===== config.mk =====
export PLATFORM = ihp-sg13g2
export DESIGN_NAME = uart_rx_fifo_flat
export DESIGN_NICKNAME = d
export VERILOG_FILES = /design/src/rtl/uart_rx_fifo_if.sv /design/src/rtl/uart_rx_fifo.sv /design/src/flat_wrapper.sv
export SDC_FILE = /design/constraint.sdc
export NUM_CORES = 1
export LEC_CHECK = 0
export BUFFER_PORTS_ARGS = -buffer_cell sg13g2_buf_2
export CORE_ASPECT_RATIO = 2
export CORE_MARGIN = 20
export CORE_UTILIZATION = 55
export DETAILED_ROUTE_END_ITERATION = 8
export GPL_TIMING_DRIVEN = 0
export PLACE_DENSITY = 0.78
export SLEW_MARGIN = 15
export SYNTH_ARGS = -nofsm -noshare
export SYNTH_HDL_FRONTEND = slang
export SYNTH_SLANG_ARGS = --single-unit

===== constraint.sdc =====
create_clock -name i_clk -period 1.2 [get_ports i_clk]
set_input_delay 0.06 -clock i_clk [delete_from_list [all_inputs] [get_ports i_clk]]
set_output_delay 0.06 -clock i_clk [all_outputs]
set_load 0.03 [all_outputs]

===== src/rtl/uart_rx_fifo_if.sv =====
// ---------------------------------------------------------------------------
// uart_rx_fifo_if
//   Bundles every signal between uart_rx_fifo and its neighbours: the write
//   side fed by uart_rx, the read side (valid/ready) used by the host, and
//   the status/flag outputs. Clock and reset are plain ports on the FIFO
//   itself and are not part of this interface.
//
//   Signals
//     i_rx_data       byte from uart_rx o_dout
//     i_rx_valid      1-cycle strobe from uart_rx o_valid
//     i_rx_error      uart_rx o_error, stored verbatim with the byte
//     o_dout          head-of-queue byte
//     o_err           error code stored with the head byte
//     o_valid         head entry present
//     i_ready         host accepts the head entry when o_valid && i_ready
//     o_count         number of stored entries, 0..DEPTH
//     o_empty         o_count == 0
//     o_full          o_count == DEPTH
//     o_almost_full   o_count >= AFULL_THRESH
//     o_overflow      sticky: at least one byte was dropped
//     i_clr_overflow  1-cycle pulse that clears o_overflow
//
//   Modports
//     slave   the FIFO (drives the o_* signals)
//     master  the surrounding logic / host (drives the i_* signals)
// ---------------------------------------------------------------------------
interface uart_rx_fifo_if #(
   parameter int DATA_WIDTH = 8,
   parameter int DEPTH      = 16,
   parameter int CNT_WIDTH  = $clog2(DEPTH) + 1
);

   logic [DATA_WIDTH-1:0] i_rx_data;
   logic                  i_rx_valid;
   logic [1:0]            i_rx_error;
   logic [DATA_WIDTH-1:0] o_dout;
   logic [1:0]            o_err;
   logic                  o_valid;
   logic                  i_ready;
   logic [CNT_WIDTH-1:0]  o_count;
   logic                  o_empty;
   logic                  o_full;
   logic                  o_almost_full;
   logic                  o_overflow;
   logic                  i_clr_overflow;

   modport slave (
      input  i_rx_data, i_rx_valid, i_rx_error, i_ready, i_clr_overflow,
      output o_dout, o_err, o_valid, o_count, o_empty, o_full,
             o_almost_full, o_overflow
   );

   modport master (
      output i_rx_data, i_rx_valid, i_rx_error, i_ready, i_clr_overflow,
      input  o_dout, o_err, o_valid, o_count, o_empty, o_full,
             o_almost_full, o_overflow
   );

endinterface


===== src/rtl/uart_rx_fifo.sv =====
// ---------------------------------------------------------------------------
// uart_rx_fifo
//   Receive buffer that sits directly behind uart_rx. Each {error, byte}
//   word is captured on the uart_rx valid strobe into a DEPTH-entry circular
//   buffer and handed to the host in first-word-fall-through order through a
//   valid/ready handshake. Fill level, almost-full watermark and a sticky
//   overflow flag are reported alongside. Single clock domain.
//
//   Parameters
//     DATA_WIDTH    payload width, equal to the uart_rx DATA_WIDTH
//     DEPTH         number of entries, power of two and >= 2
//     AFULL_THRESH  o_almost_full asserts when count >= AFULL_THRESH
//
//   Ports
//     i_clk   system clock, rising edge
//     i_rst   synchronous active-high reset
//     bus     uart_rx_fifo_if.slave (write side, read side and status)
// ---------------------------------------------------------------------------
module uart_rx_fifo #(
   parameter int DATA_WIDTH   = 8,
   parameter int DEPTH        = 16,
   parameter int AFULL_THRESH = 12
) (
   input  logic            i_clk,
   input  logic            i_rst,
   uart_rx_fifo_if.slave   bus
);

   localparam int CNT_WIDTH  = $clog2(DEPTH) + 1;
   localparam int ADDR_WIDTH = CNT_WIDTH - 1;
   localparam int WORD_WIDTH = DATA_WIDTH + 2;
   localparam logic [CNT_WIDTH-1:0] AFULL_C = CNT_WIDTH'(AFULL_THRESH);

   logic [WORD_WIDTH-1:0] mem [DEPTH];
   logic [CNT_WIDTH-1:0]  wr_ptr;
   logic [CNT_WIDTH-1:0]  rd_ptr;
   logic [CNT_WIDTH-1:0]  count;
   logic                  overflow;
   logic                  empty;
   logic                  full;
   logic                  rd;
   logic                  wr;
   logic                  drop;

   // Pointers carry one extra wrap bit so that equal addresses can be told
   // apart as "empty" (wrap bits equal) or "full" (wrap bits differ).
   assign empty = (wr_ptr == rd_ptr);
   assign full  = (wr_ptr[CNT_WIDTH-1] != rd_ptr[CNT_WIDTH-1]) &&
                  (wr_ptr[ADDR_WIDTH-1:0] == rd_ptr[ADDR_WIDTH-1:0]);

   // A full FIFO may still take a byte in the cycle its head is popped,
   // because the slot being freed is the one the write lands in.
   assign rd   = !empty && bus.i_ready;
   assign wr   = bus.i_rx_valid && (!full || rd);
   assign drop = bus.i_rx_valid && full && !rd;

   // Storage is deliberately not reset; nothing reads it while empty.
   always_ff @(posedge i_clk) begin
      if (!i_rst && wr) begin
         mem[wr_ptr[ADDR_WIDTH-1:0]] <= {bus.i_rx_error, bus.i_rx_data};
      end
   end

   // Pointer, count and overflow bookkeeping. Setting overflow on a drop
   // takes priority over a clear request arriving in the same cycle so a
   // lost byte is never silently forgotten.
   always_ff @(posedge i_clk) begin
      if (i_rst) begin
         wr_ptr   <= '0;
         rd_ptr   <= '0;
         count    <= '0;
         overflow <= 1'b0;
      end else begin
         if (wr) begin
            wr_ptr <= wr_ptr + CNT_WIDTH'(1);
         end
         if (rd) begin
            rd_ptr <= rd_ptr + CNT_WIDTH'(1);
         end
         unique case ({wr, rd})
            2'b10:   count <= count + CNT_WIDTH'(1);
            2'b01:   count <= count - CNT_WIDTH'(1);
            default: count <= count;
         endcase
         if (drop) begin
            overflow <= 1'b1;
         end else if (bus.i_clr_overflow) begin
            overflow <= 1'b0;
         end
      end
   end

   // Head word falls straight through from storage; every status output is
   // a function of registered state only, so i_rx_valid never reaches an
   // output combinationally.
   assign {bus.o_err, bus.o_dout} = mem[rd_ptr[ADDR_WIDTH-1:0]];
   assign bus.o_valid       = !empty;
   assign bus.o_empty       = empty;
   assign bus.o_full        = full;
   assign bus.o_count       = count;
   assign bus.o_almost_full = (count >= AFULL_C);
   assign bus.o_overflow    = overflow;

endmodule


===== src/flat_wrapper.sv =====
// flat-port wrapper written by rule: the top's interface ports become plain ports
module uart_rx_fifo_flat 
#(
   parameter int DATA_WIDTH   = 8,
   parameter int DEPTH        = 16,
   parameter int AFULL_THRESH = 12
)
  (i_clk, i_rst, bus_i_rx_data, bus_i_rx_valid, bus_i_rx_error, bus_i_ready, bus_i_clr_overflow, bus_o_dout, bus_o_err, bus_o_valid, bus_o_count, bus_o_empty, bus_o_full, bus_o_almost_full, bus_o_overflow);
  uart_rx_fifo_if #(.DATA_WIDTH(DATA_WIDTH), .DEPTH(DEPTH)) bus_i ();
  input  logic i_clk;
  input  logic i_rst;
  input wire logic [$bits(bus_i.i_rx_data)-1:0] bus_i_rx_data;
  input wire logic [$bits(bus_i.i_rx_valid)-1:0] bus_i_rx_valid;
  input wire logic [$bits(bus_i.i_rx_error)-1:0] bus_i_rx_error;
  input wire logic [$bits(bus_i.i_ready)-1:0] bus_i_ready;
  input wire logic [$bits(bus_i.i_clr_overflow)-1:0] bus_i_clr_overflow;
  output wire logic [$bits(bus_i.o_dout)-1:0] bus_o_dout;
  output wire logic [$bits(bus_i.o_err)-1:0] bus_o_err;
  output wire logic [$bits(bus_i.o_valid)-1:0] bus_o_valid;
  output wire logic [$bits(bus_i.o_count)-1:0] bus_o_count;
  output wire logic [$bits(bus_i.o_empty)-1:0] bus_o_empty;
  output wire logic [$bits(bus_i.o_full)-1:0] bus_o_full;
  output wire logic [$bits(bus_i.o_almost_full)-1:0] bus_o_almost_full;
  output wire logic [$bits(bus_i.o_overflow)-1:0] bus_o_overflow;
  assign bus_i.i_rx_data = bus_i_rx_data;
  assign bus_i.i_rx_valid = bus_i_rx_valid;
  assign bus_i.i_rx_error = bus_i_rx_error;
  assign bus_i.i_ready = bus_i_ready;
  assign bus_i.i_clr_overflow = bus_i_clr_overflow;
  assign bus_o_dout = bus_i.o_dout;
  assign bus_o_err = bus_i.o_err;
  assign bus_o_valid = bus_i.o_valid;
  assign bus_o_count = bus_i.o_count;
  assign bus_o_empty = bus_i.o_empty;
  assign bus_o_full = bus_i.o_full;
  assign bus_o_almost_full = bus_i.o_almost_full;
  assign bus_o_overflow = bus_i.o_overflow;
  uart_rx_fifo #(.DATA_WIDTH(DATA_WIDTH), .DEPTH(DEPTH), .AFULL_THRESH(AFULL_THRESH)) u_core (.i_clk(i_clk), .i_rst(i_rst), .bus(bus_i));
endmodule

---- Yosys cells after proc, flatten, opt, wreduce, memory -nomap -nowiden ----
Memories as Yosys holds them, arrays and structs flattened. A register that Yosys moved wholly into a read port is not among the register bits.
Index checks and enable logic that the tools add are counted.
word-level totals
  flip-flop bits (word level) ............. 16
  RAM bits ................................ 160
  input bits .............................. 15
  output and inout bits ................... 20
  memories kept ........................... 1
memories
  memory      depth  bits a word  rd ports  clocked after memory_dff  write ports  RTL line            text
  u_core.mem  16     10           1         1                         1            uart_rx_fifo.sv:34  logic [WORD_WIDTH-1:0] mem [DEPTH];
operators by class
  $add $sub $neg .......................... 4
  magnitude comparators ................... 1
  equality and inequality tests ........... 5
  muxes and demuxes ....................... 7
  reduce and logical (&&, ||, !) cells .... 13
operators by type and width
  cell                   count
  $add A5 B1 Y5 const B  3
  $pmux W5 S2            1
  $mux W4                2
  $logic_and A1 B1 Y1    6
  $eq A5 B5 Y1           1
  $ge A5 B4 Y1 const B   1
  $sub A5 B1 Y5 const B  1
  $eq A4 B4 Y1           1
  $logic_not A1 Y1       4
  $mux W1                4
  $reduce_bool A2 Y1     2
  $eq A2 B1 Y1 const B   1
  $eq A2 B2 Y1 const B   1
  $logic_or A1 B1 Y1     1
  $ne A1 B1 Y1           1

---- Logic depth before layout (Yosys ltp) ----
Gate-level depths: netlist of run 1.
  depth after elaboration ................. 8
  gate-level depth with buffers ........... 9
  mapped depth without buffers ............ 5

---- Least setup slack after synthesis of run 1 ----
Ideal clock, no wire load.
  path kind ............................... reg-to-reg
  start point ............................. register u_core.wr_ptr[3]
  end point ............................... memory u_core.mem[12][0] (netlist bit)
  setup time .............................. 0.122 ns
  arrival ................................. 1.142 ns
  required time ........................... 1.078 ns
  slack ................................... -0.064 ns
  cell stages (with the launch flop) ...... 10
  buffers on the path ..................... 4
  path through ............................ dfrbpq_1 buf_8 xnor2_1 and4_1 buf_2 buf_8 a21o_1 nor3_1 buf_4 mux2_1
between the ends
  longest elaborated chain between the ends .. 8
  elaborated cells between the ends (all ways) .. 11
  classes of those cells .................. eq/ne (2); mux (2); reduce/logical (7)
RTL lines
  element                                                         RTL line                                text
  start: declaration                                              uart_rx_fifo.sv:35                      logic [CNT_WIDTH-1:0] wr_ptr;
  start signal: assignment                                        uart_rx_fifo.sv:75                      wr_ptr <= wr_ptr + CNT_WIDTH'(1);
  $eq A5 B5 Y1 / $eq A4 B4 Y1 (equally long branches)             uart_rx_fifo.sv:47, uart_rx_fifo.sv:49
  $logic_not A1 Y1 / $logic_and A1 B1 Y1 (equally long branches)  uart_rx_fifo.sv:53, uart_rx_fifo.sv:48
  $logic_and A1 B1 Y1 / $logic_not A1 Y1 (equally long branches)  uart_rx_fifo.sv:53, uart_rx_fifo.sv:54
  $logic_or A1 B1 Y1                                              uart_rx_fifo.sv:54                      assign wr = bus.i_rx_valid && (!full || rd);
  $logic_and A1 B1 Y1                                             uart_rx_fifo.sv:54
  $logic_and A1 B1 Y1                                             uart_rx_fifo.sv:59                      if (!i_rst && wr) begin
  $mux W1                                                         uart_rx_fifo.sv:59
  $mux W1 (not written as such)                                   uart_rx_fifo.sv:60                      mem[wr_ptr[ADDR_WIDTH-1:0]] <= {bus.i_rx_error, bus.i_rx_data};
  end: declaration                                                uart_rx_fifo.sv:34
Parallel ways exist; a longest one is shown, timed or not.

---- Final worst setup path of run 1 ----
  start point ............................. register u_core.wr_ptr[0]
  end point ............................... memory u_core.mem[12][2] (netlist bit)
Same word-level chain as after synthesis.

==> results of run 1 <==
==> stage by stage <==
| stage | setup WS (ns) | std cells | setup TNS, ns | hold slack [ns] |
|---|---|---|---|---|
| 2_1_floorplan | -0.05742 | 756 | -1.006 | 0.1953 |
| 3_3_place_gp | -0.2720 | 778 | -24.51 | 0.2610 |
| 3_5_place_dp | -0.7018 | 823 | -78.15 | 0.2631 |
| 4_1_cts | -0.2764 | 945 | -21.47 | 0.07396 |
| 5_1_grt | -0.3853 | 958 | -48.49 | 0.08807 |
| 6_report | -0.3354 | 958 | -37.59 | 0.08780 |
==> worst paths after layout <==
path | depth (start not counted) | from | to
max | 11 | u_core.wr_ptr[0] | u_core.mem[12][2]
min | 4 | bus_i_rx_valid | u_core.bus.o_overflow
max reg2reg | 11 | u_core.wr_ptr[0] | u_core.mem[12][2]
min reg2reg | 2 | u_core.bus.o_overflow | u_core.bus.o_overflow
==> per-layer routing <==
| layer | vias to the layer above | GRT usage |
|---|---|---|
| Metal1 | 2901 | - |
| Metal2 | 3054 | 0.3222 |
| Metal3 | 274 | 0.1214 |
| Metal4 | 2 | 0.01267 |
| Metal5 | - | 0 |
==> registers in the layout, summed over array words and instances (netlist names), named ones only <==
name                   cells
u_core.mem               160
u_core.bus.o_count         5
u_core.bus.o_overflow      1
u_core.rd_ptr              5
u_core.wr_ptr              5
==> final cells by class <==
type	count	area share
flip-flops and latches	180	0.4113
plain buffers	55	0.03226
clock buffers	49	0.07001
tie cells	180	0.06080
repair buffers	146	0.1366
multi-input cells	328	0.2838
inverters	8	0.002111
clock inverters	12	0.003040
==> report_power, final <==
group / switching [mW] / total [mW] / internal, mW
Clock: 2.01 / 6.00 / 3.99
Sequential: 0.232 / 9.07 / 8.83
Combinational: 1.15 / 2.66 / 1.51
==> cells in the final DEF (no fill, tap or decap), types with 7 or more instances in the layout <==
cell and n:
tiehi 180, dfrbpq_1 169, mux2_1 166, buf_1 75, buf_8 74, mux4_1 50, buf_16 48, buf_2 23
inv_1 19, nor2_1 18, buf_4 18, nand3_1 13, dlygate4sd3_1 12, dfrbpq_2 11, xnor2_1 9, nand4_1 9
o21ai_1 8, nor2b_1 7, a21oi_1 7
==> worst max-delay path, stage by stage, from the launching register on <==
cell and delay, ns:
dfrbpq_2 0.20, xnor2_1 0.15, and4_2 0.24, buf_8 0.10, buf_16 0.06, a21o_1 0.14
buf_1 0.10, nor3_2 0.04, buf_8 0.10, buf_16 0.09, buf_1 0.07, mux2_1 0.12
==> timing repair <==
action	in CTS	in global routing
gates resized for setup	178	27
hold buffers	12	0
hold endpoints to repair	63	0
setup endpoints to repair	188	192
setup buffers	55	20
pin swaps	23	21
gates cloned	0	0
==> cell families (layout without fill, tap and decap cells) <==
family	after synthesis	count (layout)	share of synthesized area
AO/OA/AOI/OAI	29	29	0.01942
XOR/XNOR	10	10	0.009361
buffers and inverters	68	270	0.04131
flip-flops	180	180	0.5687
multiplexers	216	216	0.3171
other	1	180	0.0004681
AND/OR/NAND/NOR	73	73	0.04365
==> run summary, run 1 <==
Status = complete, but fails checks
Failing checks = fanout limit, setup timing
Metal4 wire len = 2.841 mm
# Taps = 0
Initial antenna violation count = 0
Die width = 158.7 µm
Most common cell in the synthesized netlist = dfrbpq_1
Die area = 44040 µm²
Leak = 618.9 nW
Clock-pin transition on the worst setup and hold timing paths = 0.03 ns
Post-detail-place hpwl = 23.08 mm
First-pass GRT wire length = 50.54 mm
Core area = 27790 µm²
Area grow syn2layout = 38.57%
Post-synth top flop = dfrbpq_1
Element type at the critical path end = flop
Post-synthesis register bit count = 180
Slew headroom = 0.8639
DR pass1 iterations = 5
Global placement routability congestion = 0.4945
Clk_skew = 0.01271 ns
Cell area after layout = 21490 µm²
Worst Tran Pin Value = 0.3413 ns
# setup viols final = 190
Crit path time final = 1.535 ns
Final period util = 1.280
Die H = 277.5 µm
Total Power = 17.73 mW
TritonCTS clock tree = done
Fillers = 925
Hold Vio Cnt, Final = 0
Initial Util = 0.5581
PnR worst setup slack = -0.3354 ns
DRT Metal2 WL = 21.92 mm
DR vias/cell = 6.504
Maximum capacitance violations = 0
Critical path type = flop to flop
Syn avg cell area = 26.87 µm²
I/O pins = 35
Row cnt = 62
Overflow after GRT = 0
Worst VDD drop = 8.952 mV
RSZ-0062 raised after global routing = yes
Yosys top cell area share = 0.5687
Max Fclk = 651.3 MHz
Unique masters post-synth = 30
Total Nets Final = 963
Final routed DRC violation total = 0
Synth area leader = dfrbpq_1
HP Class = primary input to flop
Data arrival, critical path = 1.80 ns
Element type at the critical path start = flop
Placed cell areas = 17390 µm²
Max H-tree Level = 5
WL final = 36.58 mm
Register area = 8838 µm²
Antenna cell count = 0
Post-synthesis sequential area ratio = 0.5687
CP max FO = 8
Cell Pwr Density = 825.0 nW/µm²
Avg WL per Cell = 38.18 µm
Clock Latency Late Sink = 0.38 ns
Worst R2R Setup Slack = -0.34 ns
Wire length on Metal3 = 11.81 mm
Antenna Nets Post-Route = 0
Share of cells above drive strength 1 = 0.1983
Initial detailed-routing violation count = 528
Vias in the first global route = 6157
CP Data Required Time = 1.46 ns
YS warnings = 1
Slew Limit Fails = 0
Root Buffer Master = buf_8
Commonest cells post-synth = dfrbpq_1, mux2_1, mux4_1, buf_1, nor2_1
Via Count = 6231
Port bufs = 22
Multi-input gate area = 6098 µm²
Cell area after synthesis = 15510 µm²
Cells after Synth = 577
Total track usage = 0.1070
Synth area leaders = dfrbpq_1, mux2_1, mux4_1
Fin util = 0.7733
Clk buf depth = 3
Largest net degree at the start of global routing = 17
CTS Buf Count = 49
Max-fanout violation count = 1
Clock Sinks = 180
(Power assumes the default switching activity.)
==> run 2: changes to the inputs <==
--- a/config.mk
+++ b/config.mk
@@ -6,12 +6,15 @@
 export NUM_CORES = 1
 export LEC_CHECK = 0
 export BUFFER_PORTS_ARGS = -buffer_cell sg13g2_buf_2
+export CELL_PAD_IN_SITES_DETAIL_PLACEMENT = 1
+export CELL_PAD_IN_SITES_GLOBAL_PLACEMENT = 2
 export CORE_ASPECT_RATIO = 2
 export CORE_MARGIN = 20
-export CORE_UTILIZATION = 55
+export CORE_UTILIZATION = 42
 export DETAILED_ROUTE_END_ITERATION = 8
 export GPL_TIMING_DRIVEN = 0
-export PLACE_DENSITY = 0.78
+export PLACE_DENSITY_LB_ADDON = 0.1
+export REMOVE_ABC_BUFFERS = 1
 export SLEW_MARGIN = 15
 export SYNTH_ARGS = -nofsm -noshare
 export SYNTH_HDL_FRONTEND = slang
==> run 2 against run 1 <==
The run still ends with fanout limit, setup timing unresolved. Critical path depth down 1. Non-clock buffer count down 31. Clock power down 1%. Core utilization down 21 points. Count of clock-buffer cells in the layout unchanged. Final area down 4.0%. Critical path type unchanged. Critical endpoint is now u_core.mem[3][4].
==> run summary, run 2 (synthesized netlist as in run 1, its figures left out) <==
Total Nets Final = 932 (-3.2%)
Slew headroom = 0.8942 (+0.03030)
Die width = 175.9 µm (+11%)
TNS Setup = -37.12 ns (+0.4704 ns)
Multi-input gate area = 6089 µm² (-0.15%)
Clock Latency Late Sink = 0.38 ns (about the same)
Data arrival, critical path = 1.73 ns (-0.07 ns)
Clock-pin transition on the worst setup and hold timing paths = 0.03 ns (about the same)
Commonest non-fill, non-tap cells in the layout = tiehi, dfrbpq_1, mux2_1
Max Fclk = 675.3 MHz (+3.7%)
Int Pwr = 14.18 mW (-1.0%)
Total track usage = 0.08514 (-0.02189)
Cell Pwr Density = 842.2 nW/µm² (+2.1%)
Clk_skew = 0.008545 ns (-0.004166 ns)
Die area = 54820 µm² (+24%)
Initial Util = 0.4268 (-0.1312)
FF-to-FF End = u_core.mem[3][4]
Hold Path Stages = 3 (-1)
Overflow after GRT = 0 (unchanged)
Share of cells above drive strength 1 = 0.1974 (-0.0009189)
Metal4 wire len = 1.668 mm (-41%)
CTS Buf Count = 49 (unchanged)
Clock Sinks = 180 (unchanged)
Reg-to-Reg Start = u_core.wr_ptr[3]
Reg2Reg Depth = 10 (-1)
Row cnt = 71 (+15%)
Antenna cell count = 0 (unchanged)
Maximum capacitance violations = 0 (unchanged)
Root Buffer Master = buf_8
DR vias/cell = 6.055 (-6.9%)
Area grow syn2layout = 33.04%
DRT Metal2 WL = 20.46 mm (-6.7%)
Wire length on Metal3 = 12.71 mm (+7.6%)
I/O pins = 35 (unchanged)
Avg WL per Cell = 37.58 µm (-1.6%)
Power share of the clock group = 0.341 (+0.002)
Via Count = 5613 (-9.9%)
# setup viols final = 185 (-2.6%)
Flop pwr share = 0.521 (+0.009)
DR pass1 iterations = 4 (-1)
Gate power share = 0.138 (-0.012)
Port bufs = 34 (+55%)
Slew Limit Fails = 0 (unchanged)
HP Class = primary input to flop
Min-Delay Endpoint = u_core.mem[6][9]
Crit path time final = 1.481 ns (-0.05463 ns)
Worst Tran Pin Value = 0.2653 ns (-0.07598 ns)
TritonCTS clock tree = done
Element type at the critical path start = flop
Die H = 311.7 µm (+12%)
CP max FO = 8 (unchanged)
First-pass GRT wire length = 49.65 mm (-1.8%)
Status = complete, but fails checks
Hold Vio Cnt, Final = 0 (unchanged)
Critical path type = flop to flop
Antenna Nets Post-Route = 0 (unchanged)
Worst hold start = bus_i_rx_error[1]
Post-detail-place hpwl = 24.40 mm (+5.7%)
Worst R2R Setup Slack = -0.28 ns (+0.05 ns)
Register area = 8833 µm² (about the same)
Worst VDD drop = 9.478 mV (+5.9%)
Max-fanout violation count = 1 (unchanged)
Largest net degree at the start of global routing = 17 (unchanged)
Fin util = 0.5679 (-0.2054)
Vias in the first global route = 6084 (-1.2%)
Net Switching = 3.193 mW (-6.0%)
CP Data Required Time = 1.45 ns (about the same)
Final period util = 1.234 (-0.04552)
WL final = 34.83 mm (-4.8%)
# Taps = 0 (unchanged)
Max reg flops = 160 (unchanged)
RSZ-0062 raised after global routing = yes
Most common cell after layout, fill and taps aside = tiehi
Max H-tree Level = 5 (unchanged)
Fillers = 2055 (+120%)
Final routed DRC violation total = 0 (unchanged)
Clk buf depth = 3 (unchanged)
Element type at the critical path end = flop
Failing checks = fanout limit, setup timing
Global placement routability congestion = 0.4832 (-2.3%)
Initial antenna violation count = 0 (unchanged)
PnR worst setup slack = -0.2808 ns (+0.05463 ns)
Leak = 1079 nW (+74%)
Core area = 36330 µm² (+31%)
Initial detailed-routing violation count = 270 (-49%)
Net Sw Frac = 0.1838 (-0.007808)
==> run 2: cell types whose count changed in the layout (fill, tap and decap cells not counted), sizes merged <==
cell / previous run / this run
buf: 238 / 214
dlygate4sd3: 12 / 5
==> run 2: layout make-up <==
type / instances / area share
clock inverter: 12 / 0.003166
inverter: 8 / 0.002199
clock buffer: 49 / 0.07291
timing repair buffer: 170 / 0.1351
multi-input combinational: 328 / 0.2952
sequential: 180 / 0.4281
tie: 180 / 0.06332
==> run 2: power by group through the flow <==
stage / Sequential (mW) / Clock (mW) / Combinational (mW)
4_1_cts: 9.05 / 5.99 / 2.16
5_1_grt: 9.09 / 6.28 / 2.54
2_1_floorplan: 9.14 / 0 / 1.26
3_3_place_gp: 9.23 / 0 / 1.76
3_5_place_dp: 9.11 / 0 / 1.88
6_report: 9.05 / 5.93 / 2.39
==> run 2: through the flow <==
stage | setup WS [ns] | hold slack, ns | cell area [µm²] | cells | power, mW
2_1_floorplan | -0.7656 | 0.1127 | 16210 | 696 | 10.40
3_3_place_gp | -1.506 | 0.2671 | 16520 | 730 | 10.99
3_5_place_dp | -1.238 | 0.2657 | 17000 | 796 | 10.99
4_1_cts | -0.2995 | 0.03101 | 19950 | 913 | 17.21
5_1_grt | -0.3788 | 0.02750 | 20630 | 927 | 17.91
6_report | -0.2808 | 0.05210 | 20630 | 927 | 17.37
==> run 2: critical path: stages (launching register included) <==
cell and delay (ns):
dfrbpq_2 0.20, buf_8 0.08, xnor2_1 0.10, and4_2 0.23, buf_8 0.10, a21oi_2 0.09, buf_8 0.11, nand3_1 0.06
buf_4 0.13, buf_16 0.09, mux2_1 0.16
==> run 2: per-layer routing <==
metal | share of wire | vias to the layer above | track usage
Metal1 | - | 2852 | -
Metal2 | 0.59 | 2628 | 0.2398
Metal3 | 0.36 | 133 | 0.1138
Metal4 | 0.048 | 0 | 0.001385
Metal5 | 0 | - | 0
==> run 2: worst max-delay path by stage <==
stage / to / depth (start not counted) / from / slack, ns
3_5_place_dp: u_core.mem[13][9] / 10 / u_core.wr_ptr[3] / -1.24
5_1_grt: u_core.mem[3][4] / 10 / u_core.wr_ptr[3] / -0.38
4_1_cts: bus_o_dout[7] / 6 / flop / -0.30
6_report: u_core.mem[3][4] / 10 / u_core.wr_ptr[3] / -0.28
2_1_floorplan: bus_o_dout[0] / 2 / flop / -0.77
3_3_place_gp: bus_o_dout[4] / 3 / flop / -1.51
==> run 2: what timing repair did <==
item | CTS | global route
pin swaps | 18 | 16
endpoints found under the hold margin | 4 | 0
setup buffers | 55 | 25
resized for setup | 145 | 58
setup endpoints to repair | 193 | 192
hold buffers | 5 | 0
==> run 3: changes to the inputs <==
--- a/config.mk
+++ b/config.mk
@@ -6,14 +6,13 @@
 export NUM_CORES = 1
 export LEC_CHECK = 0
 export BUFFER_PORTS_ARGS = -buffer_cell sg13g2_buf_2
-export CELL_PAD_IN_SITES_DETAIL_PLACEMENT = 1
-export CELL_PAD_IN_SITES_GLOBAL_PLACEMENT = 2
+export CAP_MARGIN = 25
 export CORE_ASPECT_RATIO = 2
 export CORE_MARGIN = 20
-export CORE_UTILIZATION = 42
+export CORE_UTILIZATION = 55
 export DETAILED_ROUTE_END_ITERATION = 8
 export GPL_TIMING_DRIVEN = 0
-export PLACE_DENSITY_LB_ADDON = 0.1
+export PLACE_DENSITY = 0.78
 export REMOVE_ABC_BUFFERS = 1
 export SLEW_MARGIN = 15
 export SYNTH_ARGS = -nofsm -noshare
==> run 3 against run 2 <==
The flow still finishes with violations (fanout limit, setup timing). Via count rose by 8.7%. Core utilization rose by 17 points. Sequential power hardly changed. Critical path type unchanged. Global-route usage increased by 1.9 points. Final cell count decreased by 0.11%. Fmax is 4.6% lower. Sequential share of layout area hardly changed. Flip-flop and latch count did not move. Die area fell by 20%. Non-clock buffer count is 1 lower. Worst hold slack worse by 0.0057 ns.
==> run summary, run 3 (synthesized netlist as in run 1, its figures left out) <==
RSZ-0062 raised after global routing = yes
Reg-to-Reg Start = u_core.wr_ptr[1]
Row cnt = 62 (-13%)
Element type at the critical path start = flop
Total track usage = 0.1042 (+0.01907)
Cell area after layout = 20640 µm² (about the same)
Worst R2R Setup Slack = -0.35 ns (-0.07 ns)
Die width = 158.7 µm (-9.7%)
Clk buf depth = 3 (unchanged)
Total Nets Final = 931 (-0.11%)
Max H-tree Level = 5 (unchanged)
Area grow syn2layout = 33.08% (about the same)
I/O pins = 35 (unchanged)
Clock Sinks = 180 (unchanged)
Die area = 44040 µm² (-20%)
Global placement routability congestion = 0.5048 (+4.5%)
Root Buffer Master = buf_8
Fillers = 1012 (-51%)
TritonCTS clock tree = done
Most common cell after layout, fill and taps aside = tiehi
Die H = 277.5 µm (-11%)
Family with the most delay on the worst path = buffers and inverters
Vias in the first global route = 6103 (+0.31%)
Failing checks = fanout limit, setup timing
First-pass GRT wire length = 49.62 mm (about the same)
CTS Buf Count = 49 (unchanged)
CP Cell Sequence = buf_8 > xnor2_1 > and4_2 > buf_8 > a21oi_2 > buf_8 > nand3_1 > buf_4 > buf_16 > mux2_1
Clock-pin transition on the worst setup and hold timing paths = 0.03 ns (about the same)
Leak = 645.2 nW (-40%)
Initial antenna violation count = 0 (unchanged)
Slowest cell on the critical path = and4_2
HP Class = primary input to flop
Final period util = 1.294 (+0.06017)
Avg WL per Cell = 37.29 µm (-0.77%)
CP dominant cell by count = buf_8
Antenna cell count = 0 (unchanged)
Status = complete, but fails checks
Slowest Stage Delay on Critical Path = 0.24 ns (about the same)
CP max FO = 8 (unchanged)
Worst Path Buf+Inv = 5 (unchanged)
PnR worst setup slack = -0.3530 ns (-0.07221 ns)
Overflow after GRT = 0 (unchanged)
Clock Latency Late Sink = 0.38 ns (about the same)
Min-Delay Endpoint = u_core.mem[6][6]
# Taps = 0 (unchanged)
DR vias/cell = 6.592 (+8.9%)
Slew Limit Fails = 0 (unchanged)
Core area = 27790 µm² (-24%)
Path length in cells of the critical path = 10 (unchanged)
Placed insts = 796 (unchanged)
Placed cell areas = 17000 µm² (unchanged)
Final routed DRC violation total = 0 (unchanged)
Hold Vio Cnt, Final = 0 (unchanged)
Worst VDD drop = 8.096 mV (-15%)
Largest net degree at the start of global routing = 17 (unchanged)
Clk_skew = 0.01692 ns (+0.008375 ns)
Dpl ws = -1.257 ns (-0.01909 ns)
Maximum capacitance violations = 0 (unchanged)
Via Count = 6104 (+8.7%)
Post-detail-place hpwl = 21.75 mm (-11%)
CP Data Required Time = 1.46 ns (about the same)
Element type at the critical path end = flop
FF-to-FF End = u_core.mem[1][1]
Total Power = 17.52 mW (+0.83%)
Critical Path Source = u_core.wr_ptr[1]
Reg2Reg Depth = 10 (unchanged)
Max reg flops = 160 (unchanged)
Share of cells above drive strength 1 = 0.1965 (-0.0008667)
Critical path type = flop to flop
DR pass1 iterations = 4 (unchanged)
Max-fanout violation count = 1 (unchanged)
Slew headroom = 0.8646 (-0.02960)
Max Fclk = 643.9 MHz (-4.6%)
Initial detailed-routing violation count = 486 (+80%)
Crit path time final = 1.553 ns (+0.07221 ns)
# setup viols final = 193 (+4.3%)
TNS Setup = -43.91 ns (-6.798 ns)
Data arrival, critical path = 1.81 ns (+0.08 ns)
Initial Util = 0.5581 (+0.1312)
Worst hold start = bus_i_rx_data[6]
Hold Path Stages = 3 (unchanged)
Non-Filler Instances = 926 (-0.11%)
Commonest non-fill, non-tap cells in the layout = tiehi, dfrbpq_1, mux2_1
WL final = 34.53 mm (-0.88%)
Worst Tran Pin Value = 0.3395 ns (+0.07422 ns)
Antenna Nets Post-Route = 0 (unchanged)
Cell Pwr Density = 848.9 nW/µm² (+0.80%)
Port bufs = 34 (unchanged)
run 3: worst max-delay path by stage:
stage          slack [ns]               end
3_3_place_gp        -1.37     bus_o_dout[2]
3_5_place_dp        -1.26  u_core.mem[7][0]
6_report            -0.35  u_core.mem[1][1]
4_1_cts             -0.29     bus_o_dout[2]
5_1_grt             -0.45  u_core.mem[1][1]
2_1_floorplan       -0.77     bus_o_dout[0]
run 3: repair_timing:
item | in CTS | in global routing
setup buffers | 61 | 14
pin swaps | 22 | 10
gates resized for setup | 176 | 25
hold buffers | 2 | 0
setup endpoints to repair | 193 | 193
endpoints found under the hold margin | 3 | 0
run 3: metal layers:
metal   global-route usage  wire (µm)  vias up
Metal1                   -          -     2837
Metal3              0.1277      12060      320
Metal4             0.01121       2888        4
Metal2              0.3022      19550     2943
Metal5                   0         34        -
run 3: cell type report:
type | count | area (µm²) | area share
Sequential cell | 180 | 8827 | 0.4278
Multi-Input combinational cell | 328 | 6084 | 0.2948
Timing Repair Buffer | 169 | 2801 | 0.1358
Clock buffer | 49 | 1504 | 0.07289
Tie cell | 180 | 1306 | 0.06331
Clock inverter | 12 | 65.32 | 0.003165
Inverter | 8 | 47.17 | 0.002286
run 3: metrics by stage:
step / util / hold WS (ns)
after floorplan: - / 0.1127
after global routing: 0.7427 / 0.03483
after detailed placement: 0.6117 / 0.2677
after global placement: 0.5944 / 0.2629
after CTS: 0.7312 / 0.01769
final: 0.7427 / 0.04637
run 3: power breakdown:
| group | switching, mW | internal [mW] | total [mW] |
|---|---|---|---|
| combinational | 1.03 | 1.40 | 2.43 |
| sequential | 0.249 | 8.83 | 9.08 |
| clock | 2.02 | 3.99 | 6.00 |
run 3: worst reg2reg max path, stage delays in order (launching register included):
cell	delay, ns
dfrbpq_2	0.20
buf_8	0.08
xnor2_1	0.11
and4_2	0.24
buf_8	0.10
a21oi_2	0.08
buf_8	0.11
nand3_1	0.10
buf_4	0.15
buf_16	0.09
mux2_1	0.17
